## config.mk

```make
export PLATFORM = asap7
export DESIGN_NAME = day03_result_printer
export DESIGN_NICKNAME = d
export VERILOG_FILES = /design/src/rtl/day03_fmt_pkg.sv /design/src/rtl/bin2bcd_serial.sv /design/src/rtl/day03_result_printer.sv
export SDC_FILE = /design/constraint.sdc
export NUM_CORES = 1
export LEC_CHECK = 0
export BUFFER_PORTS_ARGS = -buffer_cell BUFx2_ASAP7_75t_R
export CAP_MARGIN = 20
export CORE_ASPECT_RATIO = 0.5
export CORE_UTILIZATION = 65
export CORNER = TC
export CTS_CLUSTER_SIZE = 20
export DETAILED_ROUTE_END_ITERATION = 6
export PLACE_DENSITY_LB_ADDON = 0.08
export SYNTH_ARGS = -nofsm -noshare
export SYNTH_HDL_FRONTEND = slang
export SYNTH_SLANG_ARGS = --single-unit
export TNS_END_PERCENT = 30
```

## constraint.sdc

```tcl
# times in ps, capacitances in fF
create_clock -name clk -period 768 [get_ports clk]
set_input_delay 38.4 -clock clk [delete_from_list [all_inputs] [get_ports clk]]
set_output_delay 38.4 -clock clk [all_outputs]
set_load 2 [all_outputs]
```

## src/rtl/day03_fmt_pkg.sv

```systemverilog
// Shared state encoding, ASCII constants and default sizing for the day-03 result printer.
// Latency: none, this file only holds declarations.
// Backpressure: none, this file only holds declarations.
// The optional ST_PFX state exists only when DAY03_RESULT_PREFIX_EN is defined.
package day03_fmt_pkg;

    // 20 decimal digits are enough for 2^64-1 = 18446744073709551615
    localparam int DEF_N_BCD_DIGITS = 20;
    localparam int BIN_W            = 64;

    localparam logic [7:0] ASC_0     = 8'h30;
    localparam logic [7:0] ASC_LF    = 8'h0A;
    localparam logic [7:0] ASC_P     = 8'h50;
    localparam logic [7:0] ASC_1     = 8'h31;
    localparam logic [7:0] ASC_2     = 8'h32;
    localparam logic [7:0] ASC_COLON = 8'h3A;
    localparam logic [7:0] ASC_SP    = 8'h20;

    typedef enum logic [2:0] {
        ST_IDLE,
        ST_CONV,
        ST_SCAN,
        ST_EMIT,
        ST_NL,
`ifdef DAY03_RESULT_PREFIX_EN
        ST_FIN,
        ST_PFX
`else
        ST_FIN
`endif
    } state_t;

endpackage

```

## src/rtl/bin2bcd_serial.sv

```systemverilog
// Serial double-dabble: a 64-bit unsigned value becomes N_DIGITS packed BCD nibbles.
// Latency: 64 cycles after start; done is high during the cycle whose edge makes the last shift.
// Backpressure: none; start is only issued while idle, and bcd holds its value until the next start.
module bin2bcd_serial
    import day03_fmt_pkg::*;
#(
    parameter int N_DIGITS = DEF_N_BCD_DIGITS
) (
    input  logic                  clk,
    input  logic                  rst_n,
    input  logic                  start,
    input  logic [BIN_W-1:0]      bin,
    output logic                  busy,
    output logic                  done,
    output logic [N_DIGITS*4-1:0] bcd
);

    localparam int BW = N_DIGITS * 4;

    logic [BIN_W-1:0] sh_q;
    logic [6:0]       cnt_q;
    logic [BW-1:0]    adj;

    // Add 3 to every nibble that is 5 or more, so the next shift carries correctly into the next digit
    always_comb begin
        adj = bcd;
        for (int i = 0; i < N_DIGITS; i++) begin
            if (bcd[i*4 +: 4] >= 4'd5) begin
                adj[i*4 +: 4] = bcd[i*4 +: 4] + 4'd3;
            end
        end
    end

    // Load on start, then shift one binary bit into the adjusted BCD register per cycle for 64 cycles
    always_ff @(posedge clk or negedge rst_n) begin
        if (!rst_n) begin
            sh_q  <= '0;
            cnt_q <= '0;
            busy  <= 1'b0;
            bcd   <= '0;
        end else if (start) begin
            sh_q  <= bin;
            cnt_q <= 7'd64;
            busy  <= 1'b1;
            bcd   <= '0;
        end else if (busy) begin
            bcd   <= {adj[BW-2:0], sh_q[BIN_W-1]};
            sh_q  <= {sh_q[BIN_W-2:0], 1'b0};
            cnt_q <= cnt_q - 7'd1;
            if (cnt_q == 7'd1) begin
                busy <= 1'b0;
            end
        end
    end

    assign done = busy && (cnt_q == 7'd1);

endmodule

```

## src/rtl/day03_result_printer.sv

```systemverilog
// Prints the part-1 and part-2 totals as decimal ASCII lines. Each line is one value followed by LF.
// Latency: the first byte is valid after edge k+65 (k is the edge that samples done), or after edge k when DAY03_RESULT_PREFIX_EN is defined.
// Backpressure: valid/ready; out_data is held while out_ready=0; one byte per cycle when out_ready=1.
module day03_result_printer
    import day03_fmt_pkg::*;
#(
    parameter int N_BCD_DIGITS = DEF_N_BCD_DIGITS
) (
    input  logic             clk,
    input  logic             rst_n,
    input  logic [BIN_W-1:0] part1_result,
    input  logic [BIN_W-1:0] part2_result,
    input  logic             done,
    output logic [7:0]       out_data,
    output logic             out_valid,
    input  logic             out_ready,
    output logic             fmt_done
);

    localparam int IW = (N_BCD_DIGITS > 1) ? $clog2(N_BCD_DIGITS) : 1;

    state_t                  state_q, state_d;
    logic                    sel_p2;
    logic [IW-1:0]           dig_q;
    logic [IW-1:0]           msd;
    logic [3:0]              cur_nib;
    logic [BIN_W-1:0]        p2_q;
    logic [BIN_W-1:0]        cvt_bin;
    logic                    start_req;
    logic                    cvt_start;
    logic                    cvt_busy;
    logic                    cvt_done;
    logic [N_BCD_DIGITS*4-1:0] cvt_bcd;
`ifdef DAY03_RESULT_PREFIX_EN
    logic [BIN_W-1:0]        p1_q;
    logic [1:0]              pfx_idx;
`endif

    bin2bcd_serial #(
        .N_DIGITS (N_BCD_DIGITS)
    ) u_bin2bcd (
        .clk   (clk),
        .rst_n (rst_n),
        .start (cvt_start),
        .bin   (cvt_bin),
        .busy  (cvt_busy),
        .done  (cvt_done),
        .bcd   (cvt_bcd)
    );

`ifdef DAY03_RESULT_PREFIX_EN
    // Conversion starts after the prefix, so both parts come from the latched copies
    assign cvt_bin = sel_p2 ? p2_q : p1_q;
`else
    // Part 1 starts converting on the latch edge itself, so the shift register captures the live input.
    // Part 2 always comes from the latched copy.
    assign cvt_bin = (state_q == ST_IDLE) ? part1_result : p2_q;
`endif

    assign cvt_start = start_req && !cvt_busy;

    // Priority-encode the most significant non-zero digit; a value of zero gives index 0
    always_comb begin
        msd = '0;
        for (int i = 0; i < N_BCD_DIGITS; i++) begin
            if (cvt_bcd[i*4 +: 4] != 4'd0) begin
                msd = IW'(i);
            end
        end
    end

    // Select the digit currently being emitted
    always_comb begin
        cur_nib = '0;
        for (int i = 0; i < N_BCD_DIGITS; i++) begin
            if (dig_q == IW'(i)) begin
                cur_nib = cvt_bcd[i*4 +: 4];
            end
        end
    end

    // State register
    always_ff @(posedge clk or negedge rst_n) begin
        if (!rst_n) begin
            state_q <= ST_IDLE;
        end else begin
            state_q <= state_d;
        end
    end

    // Next-state logic; every byte-emitting state advances only on a completed transfer
    always_comb begin
        state_d = state_q;
        case (state_q)
            ST_IDLE: begin
                if (done) begin
`ifdef DAY03_RESULT_PREFIX_EN
                    state_d = ST_PFX;
`else
                    state_d = ST_CONV;
`endif
                end
            end
            ST_CONV: if (cvt_done) state_d = ST_SCAN;
            ST_SCAN: state_d = ST_EMIT;
            ST_EMIT: if (out_ready && (dig_q == '0)) state_d = ST_NL;
            ST_NL: begin
                if (out_ready) begin
                    if (sel_p2) begin
                        state_d = ST_FIN;
                    end else begin
`ifdef DAY03_RESULT_PREFIX_EN
                        state_d = ST_PFX;
`else
                        state_d = ST_CONV;
`endif
                    end
                end
            end
`ifdef DAY03_RESULT_PREFIX_EN
            ST_PFX: if (out_ready && (pfx_idx == 2'd3)) state_d = ST_CONV;
`endif
            ST_FIN: state_d = ST_FIN;
            default: state_d = ST_IDLE;
        endcase
    end

    // Outputs and converter start, decoded from the current state
    always_comb begin
        out_valid = 1'b0;
        out_data  = 8'h00;
        fmt_done  = 1'b0;
        start_req = 1'b0;
        case (state_q)
            ST_IDLE: begin
`ifndef DAY03_RESULT_PREFIX_EN
                start_req = done;
`endif
            end
            ST_EMIT: begin
                out_valid = 1'b1;
                out_data  = ASC_0 + {4'h0, cur_nib};
            end
            ST_NL: begin
                out_valid = 1'b1;
                out_data  = ASC_LF;
`ifndef DAY03_RESULT_PREFIX_EN
                start_req = out_ready && !sel_p2;
`endif
            end
`ifdef DAY03_RESULT_PREFIX_EN
            ST_PFX: begin
                out_valid = 1'b1;
                case (pfx_idx)
                    2'd0:    out_data = ASC_P;
                    2'd1:    out_data = sel_p2 ? ASC_2 : ASC_1;
                    2'd2:    out_data = ASC_COLON;
                    default: out_data = ASC_SP;
                endcase
                start_req = out_ready && (pfx_idx == 2'd3);
            end
`endif
            ST_FIN: fmt_done = 1'b1;
            default: ;
        endcase
    end

    // Datapath: latch the inputs, track which part is selected, and step the digit index
    always_ff @(posedge clk or negedge rst_n) begin
        if (!rst_n) begin
            p2_q    <= '0;
            sel_p2  <= 1'b0;
            dig_q   <= '0;
`ifdef DAY03_RESULT_PREFIX_EN
            p1_q    <= '0;
            pfx_idx <= '0;
`endif
        end else begin
            case (state_q)
                ST_IDLE: begin
                    if (done) begin
                        p2_q   <= part2_result;
                        sel_p2 <= 1'b0;
`ifdef DAY03_RESULT_PREFIX_EN
                        p1_q    <= part1_result;
                        pfx_idx <= '0;
`endif
                    end
                end
                ST_SCAN: dig_q <= msd;
                ST_EMIT: if (out_ready && (dig_q != '0)) dig_q <= dig_q - IW'(1);
                ST_NL:   if (out_ready && !sel_p2) sel_p2 <= 1'b1;
`ifdef DAY03_RESULT_PREFIX_EN
                ST_PFX:  if (out_ready) pfx_idx <= pfx_idx + 2'd1;
`endif
                default: ;
            endcase
        end
    end

endmodule

```

==> results of run 1 <==
-- metal layers --
metal | vias to the layer above | GRT usage [%] | wire length [µm]
M7 | - | 0 | 0
M6 | 2 | 0 | 0
M5 | 2 | 2.40 | 138
M4 | 143 | 3.13 | 580
M3 | 1269 | 27.2 | 2180
M2 | 8567 | 31.9 | 1450
M1 | 5766 | - | -
-- cells in the final DEF, fill, tap and decap left out, types with 13 or more instances in the layout --
| cell type | n |
|---|---|
| AO32x1 | 18 |
| DFFASRHQNx1 | 225 |
| INVx1 | 68 |
| AND4x1 | 13 |
| AOI21x1 | 70 |
| BUFx2 | 274 |
| OA211x2 | 117 |
| AND3x1 | 38 |
| OR3x1 | 59 |
| NOR2x1 | 148 |
| OA21x2 | 63 |
| AND2x2 | 76 |
| NAND2x1 | 121 |
| XNOR2x2 | 19 |
| OAI21x1 | 38 |
| AO21x1 | 209 |
| TIEHIx1 | 225 |
-- sequential cells by signal (all words and copies together), names as in the netlist --
signal	count
dig_q	5
u_bin2bcd.busy	1
u_bin2bcd.sh_q	64
state_q	3
sel_p2	1
u_bin2bcd.cnt_q	7
u_bin2bcd.bcd	80
p2_q	64
-- worst max-delay path: cells and delay by family, from the launching register on --
family / cells / cell delay (ps)
simple gates: 3 / 146
compound gates: 4 / 100
buf+inv: 1 / 23
flops: 1 / 159
-- cell families (layout without fill, tap and decap cells) --
kind of cell    after synthesis  after routing  share of synthesized area, %
flops                       225            225                          41.7
compound gates              544            544                          28.1
simple gates                496            496                          21.7
other cells                   2            227                        0.0427
buf+inv                     212            372                          6.80
xor+xnor                     22             22                          1.73
-- final timing paths --
check                                          startpoint                             end  slack (ps)  cells past startpoint
setup / recovery                     dig_q[0]$_DFFE_PN0P_                     out_data[1]         211                      8
hold / removal                                      rst_n  u_bin2bcd.cnt_q[5]$_DFFE_PN0P_           4                      4
setup reg to reg                   state_q[0]$_DFFE_PN0P_  u_bin2bcd.sh_q[13]$_DFFE_PN0P_         238                      7
hold reg to reg            u_bin2bcd.sh_q[63]$_DFFE_PN0P_    u_bin2bcd.bcd[0]$_DFFE_PN0P_          56                      1
max in group asynchronous                           rst_n            p2_q[25]$_DFFE_PN0P_         587                      5
min in group clk                         part2_result[59]            p2_q[59]$_DFFE_PN0P_           6                      4
-- stage by stage --
step | hold slack [ps] | setup slack [ps] | instance area, µm² | power, mW | utilization [%]
2_1_floorplan | 17.2 | 431 | 215 | 1.82 | -
3_3_place_gp | 57.6 | 253 | 218 | 1.87 | 70.0
3_5_place_dp | 57.9 | 251 | 218 | 1.90 | 70.0
4_1_cts | 4.53 | 217 | 232 | 2.16 | 74.7
5_1_grt | 3.62 | 196 | 232 | 2.25 | 74.7
6_report | 3.96 | 211 | 232 | 2.18 | 74.7
-- where the power goes --
group | leakage [nW] | switching (mW) | internal [mW]
sequential | 39.2 | 0.224 | 0.581
combinational | 117 | 0.540 | 0.588
clock | 7.41 | 0.125 | 0.125
total | 163 | 0.889 | 1.29
-- final cells by class --
cell class,instances,area share (%)
clock inverters,2,0.144
well taps,92,1.15
flip-flops and latches,225,36.7
inverters,73,1.42
multi-input cells,1062,45.4
clock buffers,16,1.91
repair buffers,281,9.04
tie cells,227,4.27
==> run summary, run 1 <==
CTS Buf Count -> 15
Synth Area per Inst -> 0.136 µm²
Post-DP HPWL -> 2750 µm
Fin. Hold Viols -> 0
Routed WL -> 4340 µm
Violated checks -> slew limit
Flops & latches, synth -> 225
Root Driver -> BUFx8
RSZ-0062 raised after global routing -> no
Die height -> 14.5 µm
Die width -> 27.1 µm
Clock skew -> 8.25 ps
Crit Path Class -> flop to output port
Cell Area, Synth -> 205 µm²
Cell area power density -> 9390 nW/µm²
First-pass detailed-route iteration total -> 4
# resized after CTS -> 0
Final setup fails -> 0
Antenna viol nets, final -> 0
Run status -> complete, but fails checks
Share of layout cells above drive strength 1 -> 32.1%
Startpoint Class -> flop
Rows -> 46
Most frequent cells after synthesis -> DFFASRHQNx1, AO21x1, NOR2x1
Worst rel slew slack -> -98.0%
CTS tree -> done
Total grt overflow -> 0
Routed len/inst -> 2.20 µm
WP data arrival -> 519 ps
Min-delay worst type -> primary input to asynchronous set/reset pin
Worst Path Required -> 730 ps
Layout Cells excl Fill -> 1978
Number of max-cap violations -> 0
Seq/Total Area, Yosys -> 41.7%
Multi-input gate area -> 105 µm²
Crit. End Element -> output port
Initial core utilization -> 65.8%
Vias per std cell -> 7.96
Io pins -> 142
Share of Yosys cell area claimed by the top area cell type -> 41.7%
Ranking of synthesized cells by area -> DFFASRHQNx1, AO21x1, OA211x2
CP peak stage delay -> 159 ps
Vias after detailed routing -> 15700
Worst-Skew Late Latency -> 85 ps
Fmax -> 1790 MHz
Final setup TNS -> 0 ps
Largest net degree at the start of global routing -> 140
Critical path's slowest cell -> DFFASRHQNx1
Core area -> 311 µm²
Residual DRC count -> 0
Gpl congestion -> 0.581
Vias in the first global route -> 14400
CTS Sinks -> 225
H-Tree Depth -> 1
First-pass GRT wire length -> 7020 µm
Layout area overhead -> 13.5%
Number of hold buffers added after CTS -> 135
Leak pwr -> 163 nW
Clock Path Buffers -> 3
Buffers on Ports -> 139
Synth async-reset ratio -> 100%
Crit share post-route -> 72.6%
Cells after synthesis -> 1501
Post-CTS setup buffers -> 0
VDD IR max -> 4340 µV
Yosys warns -> 1
Max-slew violation count -> 89
Antenna cells -> 0
Nets -> 2017
Main synth FF type -> DFFASRHQNx1
Storage element area -> 85.3 µm²
Clock slew at reported path FFs -> 16 ps
# fillers -> 1527
Netlist cell types -> 41
Cell taking the most area after synthesis -> DFFASRHQNx1
Tot GR Track Use -> 13.2%
First-iteration detailed-routing DRC count -> 528
Worst Tran Pin Value -> 633 ps
Post-Place Cells -> 1825
Critical Path Fanout Max -> 34
Most frequent cell after synthesis -> DFFASRHQNx1
Worst-path cell chain -> NAND2x1 -> OR4x1 -> OA22x2 -> OA211x2 -> OAI21x1 -> AO21x1 -> AND3x1 -> BUFx2
Tmin final -> 557 ps
DIE AREA -> 394 µm²
No activity file was read; power rests on OpenSTA's default activity.
==> run 2: changes to the inputs <==
Settings changed: ABC_AREA set to 1, CORE_UTILIZATION 65 to 54.
Clock period 768 ps to 510 ps, I/O delays scaled along.
==> run summary, run 2 <==
Multi-input gate area -> 87.7 µm² (-17%)
Pint -> 1.06 mW (-18%)
Area post-placement -> 207 µm² (-4.9%)
Die height -> 15.2 µm (+4.4%)
Most frequent cell after synthesis -> DFFASRHQNx1
WP depth -> 11 (+3)
Cell area power density -> 7180 nW/µm² (-24%)
Gr busiest metal -> M2
Critical path's slowest cell -> DFFASRHQNx1
Crit. End Element -> output port
Largest net degree at the start of global routing -> 187 (+34%)
Min-delay worst type -> primary input to flop
Routed len/inst -> 2.00 µm (-9.0%)
Max reg flops -> 80 (unchanged)
H-Tree Depth -> 1 (unchanged)
Gpl congestion -> 0.578 (-0.67%)
Number of max-cap violations -> 0 (unchanged)
Power Total -> 1.68 mW (-23%)
Antenna viol nets, final -> 0 (unchanged)
First-iteration detailed-routing DRC count -> 469 (-11%)
Most frequent cells in the layout -> BUFx2, DFFASRHQNx1, TIEHIx1
Clock slew at reported path FFs -> 15 ps (about the same)
First-pass GRT wire length -> 6700 µm (-4.5%)
M3 GRT Util -> 24.7% (-2.4 points)
Seq/Total Area, Yosys -> 45.4% (+3.7 points)
R2r worst-path depth -> 6 (-1)
Post-DP HPWL -> 2660 µm (-3.3%)
Worst Path Required -> 485 ps (-245 ps)
Worst Tran Pin Value -> 298 ps (-336 ps)
Most frequent cells after synthesis -> DFFASRHQNx1, INVx1, NOR2x1
Main synth FF type -> DFFASRHQNx1
Crit Path Class -> flop to output port
Regs by FF count -> u_bin2bcd.bcd: 80 flops, p2_q: 64 flops, u_bin2bcd.sh_q: 64 flops
M4 global-route usage -> 2.31% (-0.83 points)
Nets -> 2094 (+3.8%)
Fin. Hold Viols -> 0 (unchanged)
Core area -> 342 µm² (+9.7%)
Register share of total power -> 35.7% (-1.2 points)
Comb power frac -> 42.0% (-9.7 points)
Netlist cell types -> 37 (-9.8%)
Tmin final -> 489 ps
Most common cell after layout, fill and taps aside -> BUFx2
First-pass detailed-route iteration total -> 4 (unchanged)
Critical R2R Launch -> state_q[0]$_DFFE_PN0P_
Cell family with most CP delay -> simple AND/OR/NAND/NOR gates
Max-slew violation count -> 0 (-100%)
Vias after detailed routing -> 14900 (-5.4%)
Flops & latches, synth -> 225 (unchanged)
Buffers on Ports -> 139 (unchanged)
Storage element area -> 85.3 µm² (unchanged)
Global-route M2 utilization -> 27.6% (-4.3 points)
RSZ-0062 raised after global routing -> no
Vias in the first global route -> 14000 (-2.8%)
Share of Yosys cell area claimed by the top area cell type -> 45.4% (+3.7 points)
WP data arrival -> 464 ps (-55 ps)
Rows -> 48 (+4.3%)
Worst-path cell chain -> INVx1 -> NAND3x1 -> NOR2x1 -> INVx1 -> AND4x1 -> AO21x1 -> AND3x1 -> AOI21x1 -> OAI21x1 -> AOI21x1 -> BUFx2
Switch share -> 36.9% (-3.8 points)
Largest register by flop count -> u_bin2bcd.bcd
Cell Area, Synth -> 188 µm² (-8.2%)
Crit share post-route -> 95.9%
Cell taking the most area after synthesis -> DFFASRHQNx1
Cell area after layout -> 234 µm² (+0.57%)
Reg2reg setup slack -> 87 ps (-151 ps)
Leak pwr -> 175 nW (+7.1%)
Post-CTS setup buffers -> 0 (unchanged)
Die width -> 28.4 µm (+4.7%)
CP peak stage delay -> 86 ps (-73 ps)
CTS Buf Count -> 15 (unchanged)
Run status -> complete, no violations
Antenna cells -> 0 (unchanged)
Clock skew -> 9.17 ps (+0.925 ps)
Root Driver -> BUFx8
Clock Path Buffers -> 3 (unchanged)
P_sw -> 0.620 mW (-30%)
Fmax -> 2040 MHz
Critical Path Fanout Max -> 7 (-79%)
Worst rel slew slack -> 6.95% (+100 points)
CP Buf/Inv Count -> 3 (+2)
Final setup fails -> 0 (unchanged)
Worst-Skew Late Latency -> 86 ps (about the same)
Residual DRC count -> 0 (unchanged)
CTS tree -> done
Setup crit end -> out_data[1]
Ranking of synthesized cells by area -> DFFASRHQNx1, NOR2x1, AO21x1
Clock power frac -> 22.3% (+11 points)
Final setup TNS -> 0 ps (unchanged)
Layout area overhead -> 24.4%
Routed WL -> 4160 µm (-4.1%)
# fillers -> 1716 (+12%)
Initial core utilization -> 55.0% (-11 points)
Tot GR Track Use -> 11.7% (-1.5 points)
DIE AREA -> 431 µm² (+9.3%)
Synth async-reset ratio -> 100% (unchanged)
Total grt overflow -> 0 (unchanged)
Startpoint Class -> flop
Cells after synthesis -> 1359 (-9.5%)
Vias per std cell -> 7.15 (-10%)
Synth Area per Inst -> 0.138 µm² (+1.4%)
Post-layout util -> 68.4% (-6.2 points)
CTS Sinks -> 225 (unchanged)
Share of layout cells above drive strength 1 -> 28.6% (-3.5 points)
Io pins -> 142 (unchanged)
Yosys warns -> 1 (unchanged)
FF-to-FF End -> u_bin2bcd.sh_q[51]$_DFFE_PN0P_
VDD IR max -> 3260 µV (-25%)
Worst setup path start -> dig_q[0]$_DFFE_PN0P_
[run 2: changes by cell type after synthesis, sizes merged, moves of 24 or more]
cell / previous run / this run
OA211: 117 / 20
AO21: 210 / 159
INV: 73 / 209
OR3: 61 / 14
AO221: 3 / 47
AO32: 18 / 42
BUF: 139 / 76
AND2: 76 / 38
OA21: 63 / 19
NOR2: 148 / 202
AOI21: 70 / 20
AO22: 4 / 69
[run 2: per-stage QoR]
step           hold slack (ps)  std cells  setup WS (ps)
2_1_floorplan             4.34       1584            168
3_3_place_gp              32.4       1779            112
3_5_place_dp              32.5       1779            107
4_1_cts                 0.0517       2077           21.8
5_1_grt                 0.0577       2083           1.44
6_report                  2.87       2083           20.7
[run 2: worst min-delay path: cells and delay by family]
kind / cells / cell delay [ps]
AO/OA/AOI/OAI: 2 / 42
buffers and inverters: 2 / 32
[run 2: final cells by class]
class,count,share of cell area [%]
clock buffer,15,1.87
tap,121,1.51
sequential,225,36.5
timing repair buffer,437,14.2
tie,227,4.25
multi-input combinational,847,37.5
clock inverter,2,0.225
inverter,209,3.94
[run 2: how the worst min path moves through the flow]
stage	start	endpoint	slack, ps	cells past startpoint
after floorplan	rst_n	dig_q[0]$_DFFE_PN0P_	4	0
after global placement	rst_n	u_bin2bcd.bcd[26]$_DFFE_PN0P_	32	1
after detailed placement	rst_n	u_bin2bcd.bcd[25]$_DFFE_PN0P_	33	1
after CTS	part1_result[55]	u_bin2bcd.sh_q[55]$_DFFE_PN0P_	0.05	4
after global routing	part1_result[6]	u_bin2bcd.sh_q[6]$_DFFE_PN0P_	0.06	4
final	part1_result[6]	u_bin2bcd.sh_q[6]$_DFFE_PN0P_	3	4
[run 2: repair_timing]
item,CTS,global route
hold buffers,281,4
resized for setup,0,0
hold endpoints to repair,170,4
[run 2: layer usage]
layer  part of all wire [%]  wire [µm]  up-vias
M7                        0          0        -
M1                        -          -     5560
M4                      9.9        412      132
M5                      3.5        147        0
M6                        0          0        0
M2                       36       1490     8233
M3                       51       2110      969
[run 2: logic make-up (layout without fill, tap and decap cells)]
logic type,after synthesis,after routing,share of synthesized area (%)
xor+xnor,21,21,1.80
flops,225,225,45.4
simple gates,402,402,19.5
buf+inv,285,663,7.86
compound gates,424,424,25.4
other cells,2,227,0.0466
[run 2: power groups by stage]
stage	Clock (mW)	Sequential, mW	Combinational, mW
2_1_floorplan	0	0.585	0.517
3_3_place_gp	0	0.604	0.562
3_5_place_dp	0	0.606	0.568
4_1_cts	0.376	0.599	0.690
5_1_grt	0.391	0.604	0.740
6_report	0.374	0.599	0.706
==> run 3: changes to the inputs <==
Settings changed: CELL_PAD_IN_SITES_DETAIL_PLACEMENT set to 0, CELL_PAD_IN_SITES_GLOBAL_PLACEMENT set to 1, CORE_MARGIN set to 1.2, CORE_UTILIZATION 54 to 44.
==> run summary, run 3 (synthesis results as in run 2) <==
WP data arrival -> 463 ps (about the same)
Final setup fails -> 0 (unchanged)
Post-Place Cells -> 1791 (+0.67%)
Io pins -> 142 (unchanged)
Fin worst setup slack -> 21.8 ps (+1.14 ps)
CTS Sinks -> 225 (unchanged)
Antenna viol nets, final -> 0 (unchanged)
Cell area power density -> 7230 nW/µm² (+0.63%)
CTS tree -> done
Power Total -> 1.70 mW (+1.3%)
Tmin final -> 488 ps (-1.14 ps)
Fmax -> 2050 MHz (+0.23%)
R2r worst-path depth -> 5 (-1)
Crit share post-route -> 95.7% (-0.22 points)
Pint -> 1.07 mW (+1.4%)
Most common cell after layout, fill and taps aside -> BUFx2
First-iteration detailed-routing DRC count -> 327 (-30%)
Routed WL -> 4280 µm (+2.8%)
Largest register by flop count -> u_bin2bcd.bcd
Register share of total power -> 34.8% (-0.9 points)
Critical Path Fanout Max -> 7 (unchanged)
Gpl congestion -> 0.577 (-0.12%)
Crit Path Class -> flop to output port
H-Tree Depth -> 1 (unchanged)
M4 routed WL -> 339 µm (-18%)
Area post-placement -> 208 µm² (+0.23%)
Worst hold slack -> 4.63 ps (+1.76 ps)
Crit. End Element -> output port
Root Driver -> BUFx8
Tot GR Track Use -> 9.52% (-2.2 points)
Worst-Skew Late Latency -> 86 ps (about the same)
Worst rel slew slack -> 12.0% (+5.1 points)
Vias in the first global route -> 13800 (-1.3%)
Max-slew violation count -> 0 (unchanged)
Worst Path Required -> 485 ps (about the same)
Total grt overflow -> 0 (unchanged)
DIE AREA -> 538 µm² (+25%)
Fin. Hold Viols -> 0 (unchanged)
Layout area overhead -> 25.2%
Leak pwr -> 176 nW (+0.81%)
Clock power frac -> 22.3% (about the same)
Final setup TNS -> 0 ps (unchanged)
Post-DP HPWL -> 2830 µm (+6.2%)
Startpoint Class -> flop
Max reg flops -> 80 (unchanged)
Antenna cells -> 0 (unchanged)
Vias per std cell -> 6.95 (-2.9%)
Nets -> 2111 (+0.81%)
Core area -> 417 µm² (+22%)
Cell area after layout -> 235 µm² (+0.65%)
Routed len/inst -> 2.03 µm (+1.4%)
Buffers on Ports -> 139 (unchanged)
Regs by FF count -> u_bin2bcd.bcd: 80 flops, p2_q: 64 flops, u_bin2bcd.sh_q: 64 flops
VDD IR max -> 3380 µV (+3.7%)
First-pass GRT wire length -> 6770 µm (+1.0%)
Clock Path Buffers -> 3 (unchanged)
Comb power frac -> 43.0% (+1.0 points)
Largest net degree at the start of global routing -> 129 (-31%)
Hold Crit Depth -> 4 (unchanged)
Run status -> complete, no violations
First-pass detailed-route iteration total -> 4 (unchanged)
M3 wire length -> 2050 µm (-2.8%)
CTS Buf Count -> 15 (unchanged)
Worst Tran Pin Value -> 281 ps (-16.3 ps)
Share of layout cells above drive strength 1 -> 29.4% (+0.80 points)
Rows -> 53 (+10%)
Most frequent cells in the layout -> BUFx2, DFFASRHQNx1, TIEHIx1
Min-delay worst type -> primary input to flop
P_sw -> 0.627 mW (+1.2%)
Clock skew -> 7.99 ps (-1.18 ps)
Residual DRC count -> 0 (unchanged)
Layout Cells excl Fill -> 2113 (+1.4%)
Number of max-cap violations -> 0 (unchanged)
Switch share -> 36.9% (-0.045 points)
Post-layout util -> 56.4% (-12 points)
Die height -> 17.0 µm (+12%)
Setup WS pre-CTS -> 73.6 ps (-33.5 ps)
Initial core utilization -> 45.0% (-10 points)
Vias after detailed routing -> 14700 (-1.5%)
Clock slew at reported path FFs -> 16 ps (about the same)
Die width -> 31.6 µm (+11%)
M2 Wirelength -> 1720 µm (+15%)
## run 3: cell types whose count changed in the layout (fill, tap and decap cells not counted), sizes merged
cell and delta:
INV +1, BUF +18, CKINVDC -1
## run 3: per-layer routing
layer | part of all wire (%) | vias to the layer above | global-route usage (%)
M6 | 0 | 0 | 0
M3 | 48 | 760 | 19.4
M7 | 0 | - | 0
M4 | 7.9 | 145 | 2.14
M2 | 40 | 8177 | 22.9
M1 | - | 5593 | -
M5 | 3.9 | 0 | 2.00
## run 3: layout make-up
type	count	area [µm²]
fillers	2239	182
multi-input cells	847	88.1
flip-flops and latches	225	85.3
repair buffers	454	34.1
tie cells	227	9.93
inverters	209	9.21
clock buffers	16	4.45
well taps	133	3.88
clock inverters	2	0.335
## run 3: power groups by stage
stage / clock network (mW) / registers (mW) / logic [mW]
6_report: 0.378 / 0.591 / 0.731
5_1_grt: 0.400 / 0.597 / 0.771
4_1_cts: 0.384 / 0.599 / 0.696
2_1_floorplan: 0 / 0.585 / 0.517
3_3_place_gp: 0 / 0.607 / 0.569
3_5_place_dp: 0 / 0.608 / 0.573
## run 3: path summary, 6_finish.rpt
kind / start / end / slack [ps]
max reg2reg: state_q[0]$_DFFE_PN0P_ / u_bin2bcd.sh_q[13]$_DFFE_PN0P_ / 34
min in group asynchronous: rst_n / dig_q[0]$_DFFE_PN0P_ / 15
max in group asynchronous: rst_n / p2_q[63]$_DFFE_PN0P_ / 334
max: dig_q[2]$_DFFE_PN0P_ / out_data[1] / 22
min: part1_result[36] / u_bin2bcd.sh_q[36]$_DFFE_PN0P_ / 5
min reg2reg: u_bin2bcd.bcd[30]$_DFFE_PN0P_ / u_bin2bcd.bcd[30]$_DFFE_PN0P_ / 62
## run 3: worst max-delay path: stages (launching register included)
cell and delay, ps:
DFFASRHQNx1 77, INVx1 36, NAND2x1 50, NOR2x2 38
AOI22x1 23, AND4x1 33, AO21x1 21, AND3x1 30
AOI21x1 13, OAI21x1 15, AOI21x1 12, BUFx2 26
## run 3: what timing repair did
action                                  CTS  global route
hold endpoints to repair                254             7
setup buffers                             0             7
hold buffers                            290             7
endpoints found under the setup margin    0             1
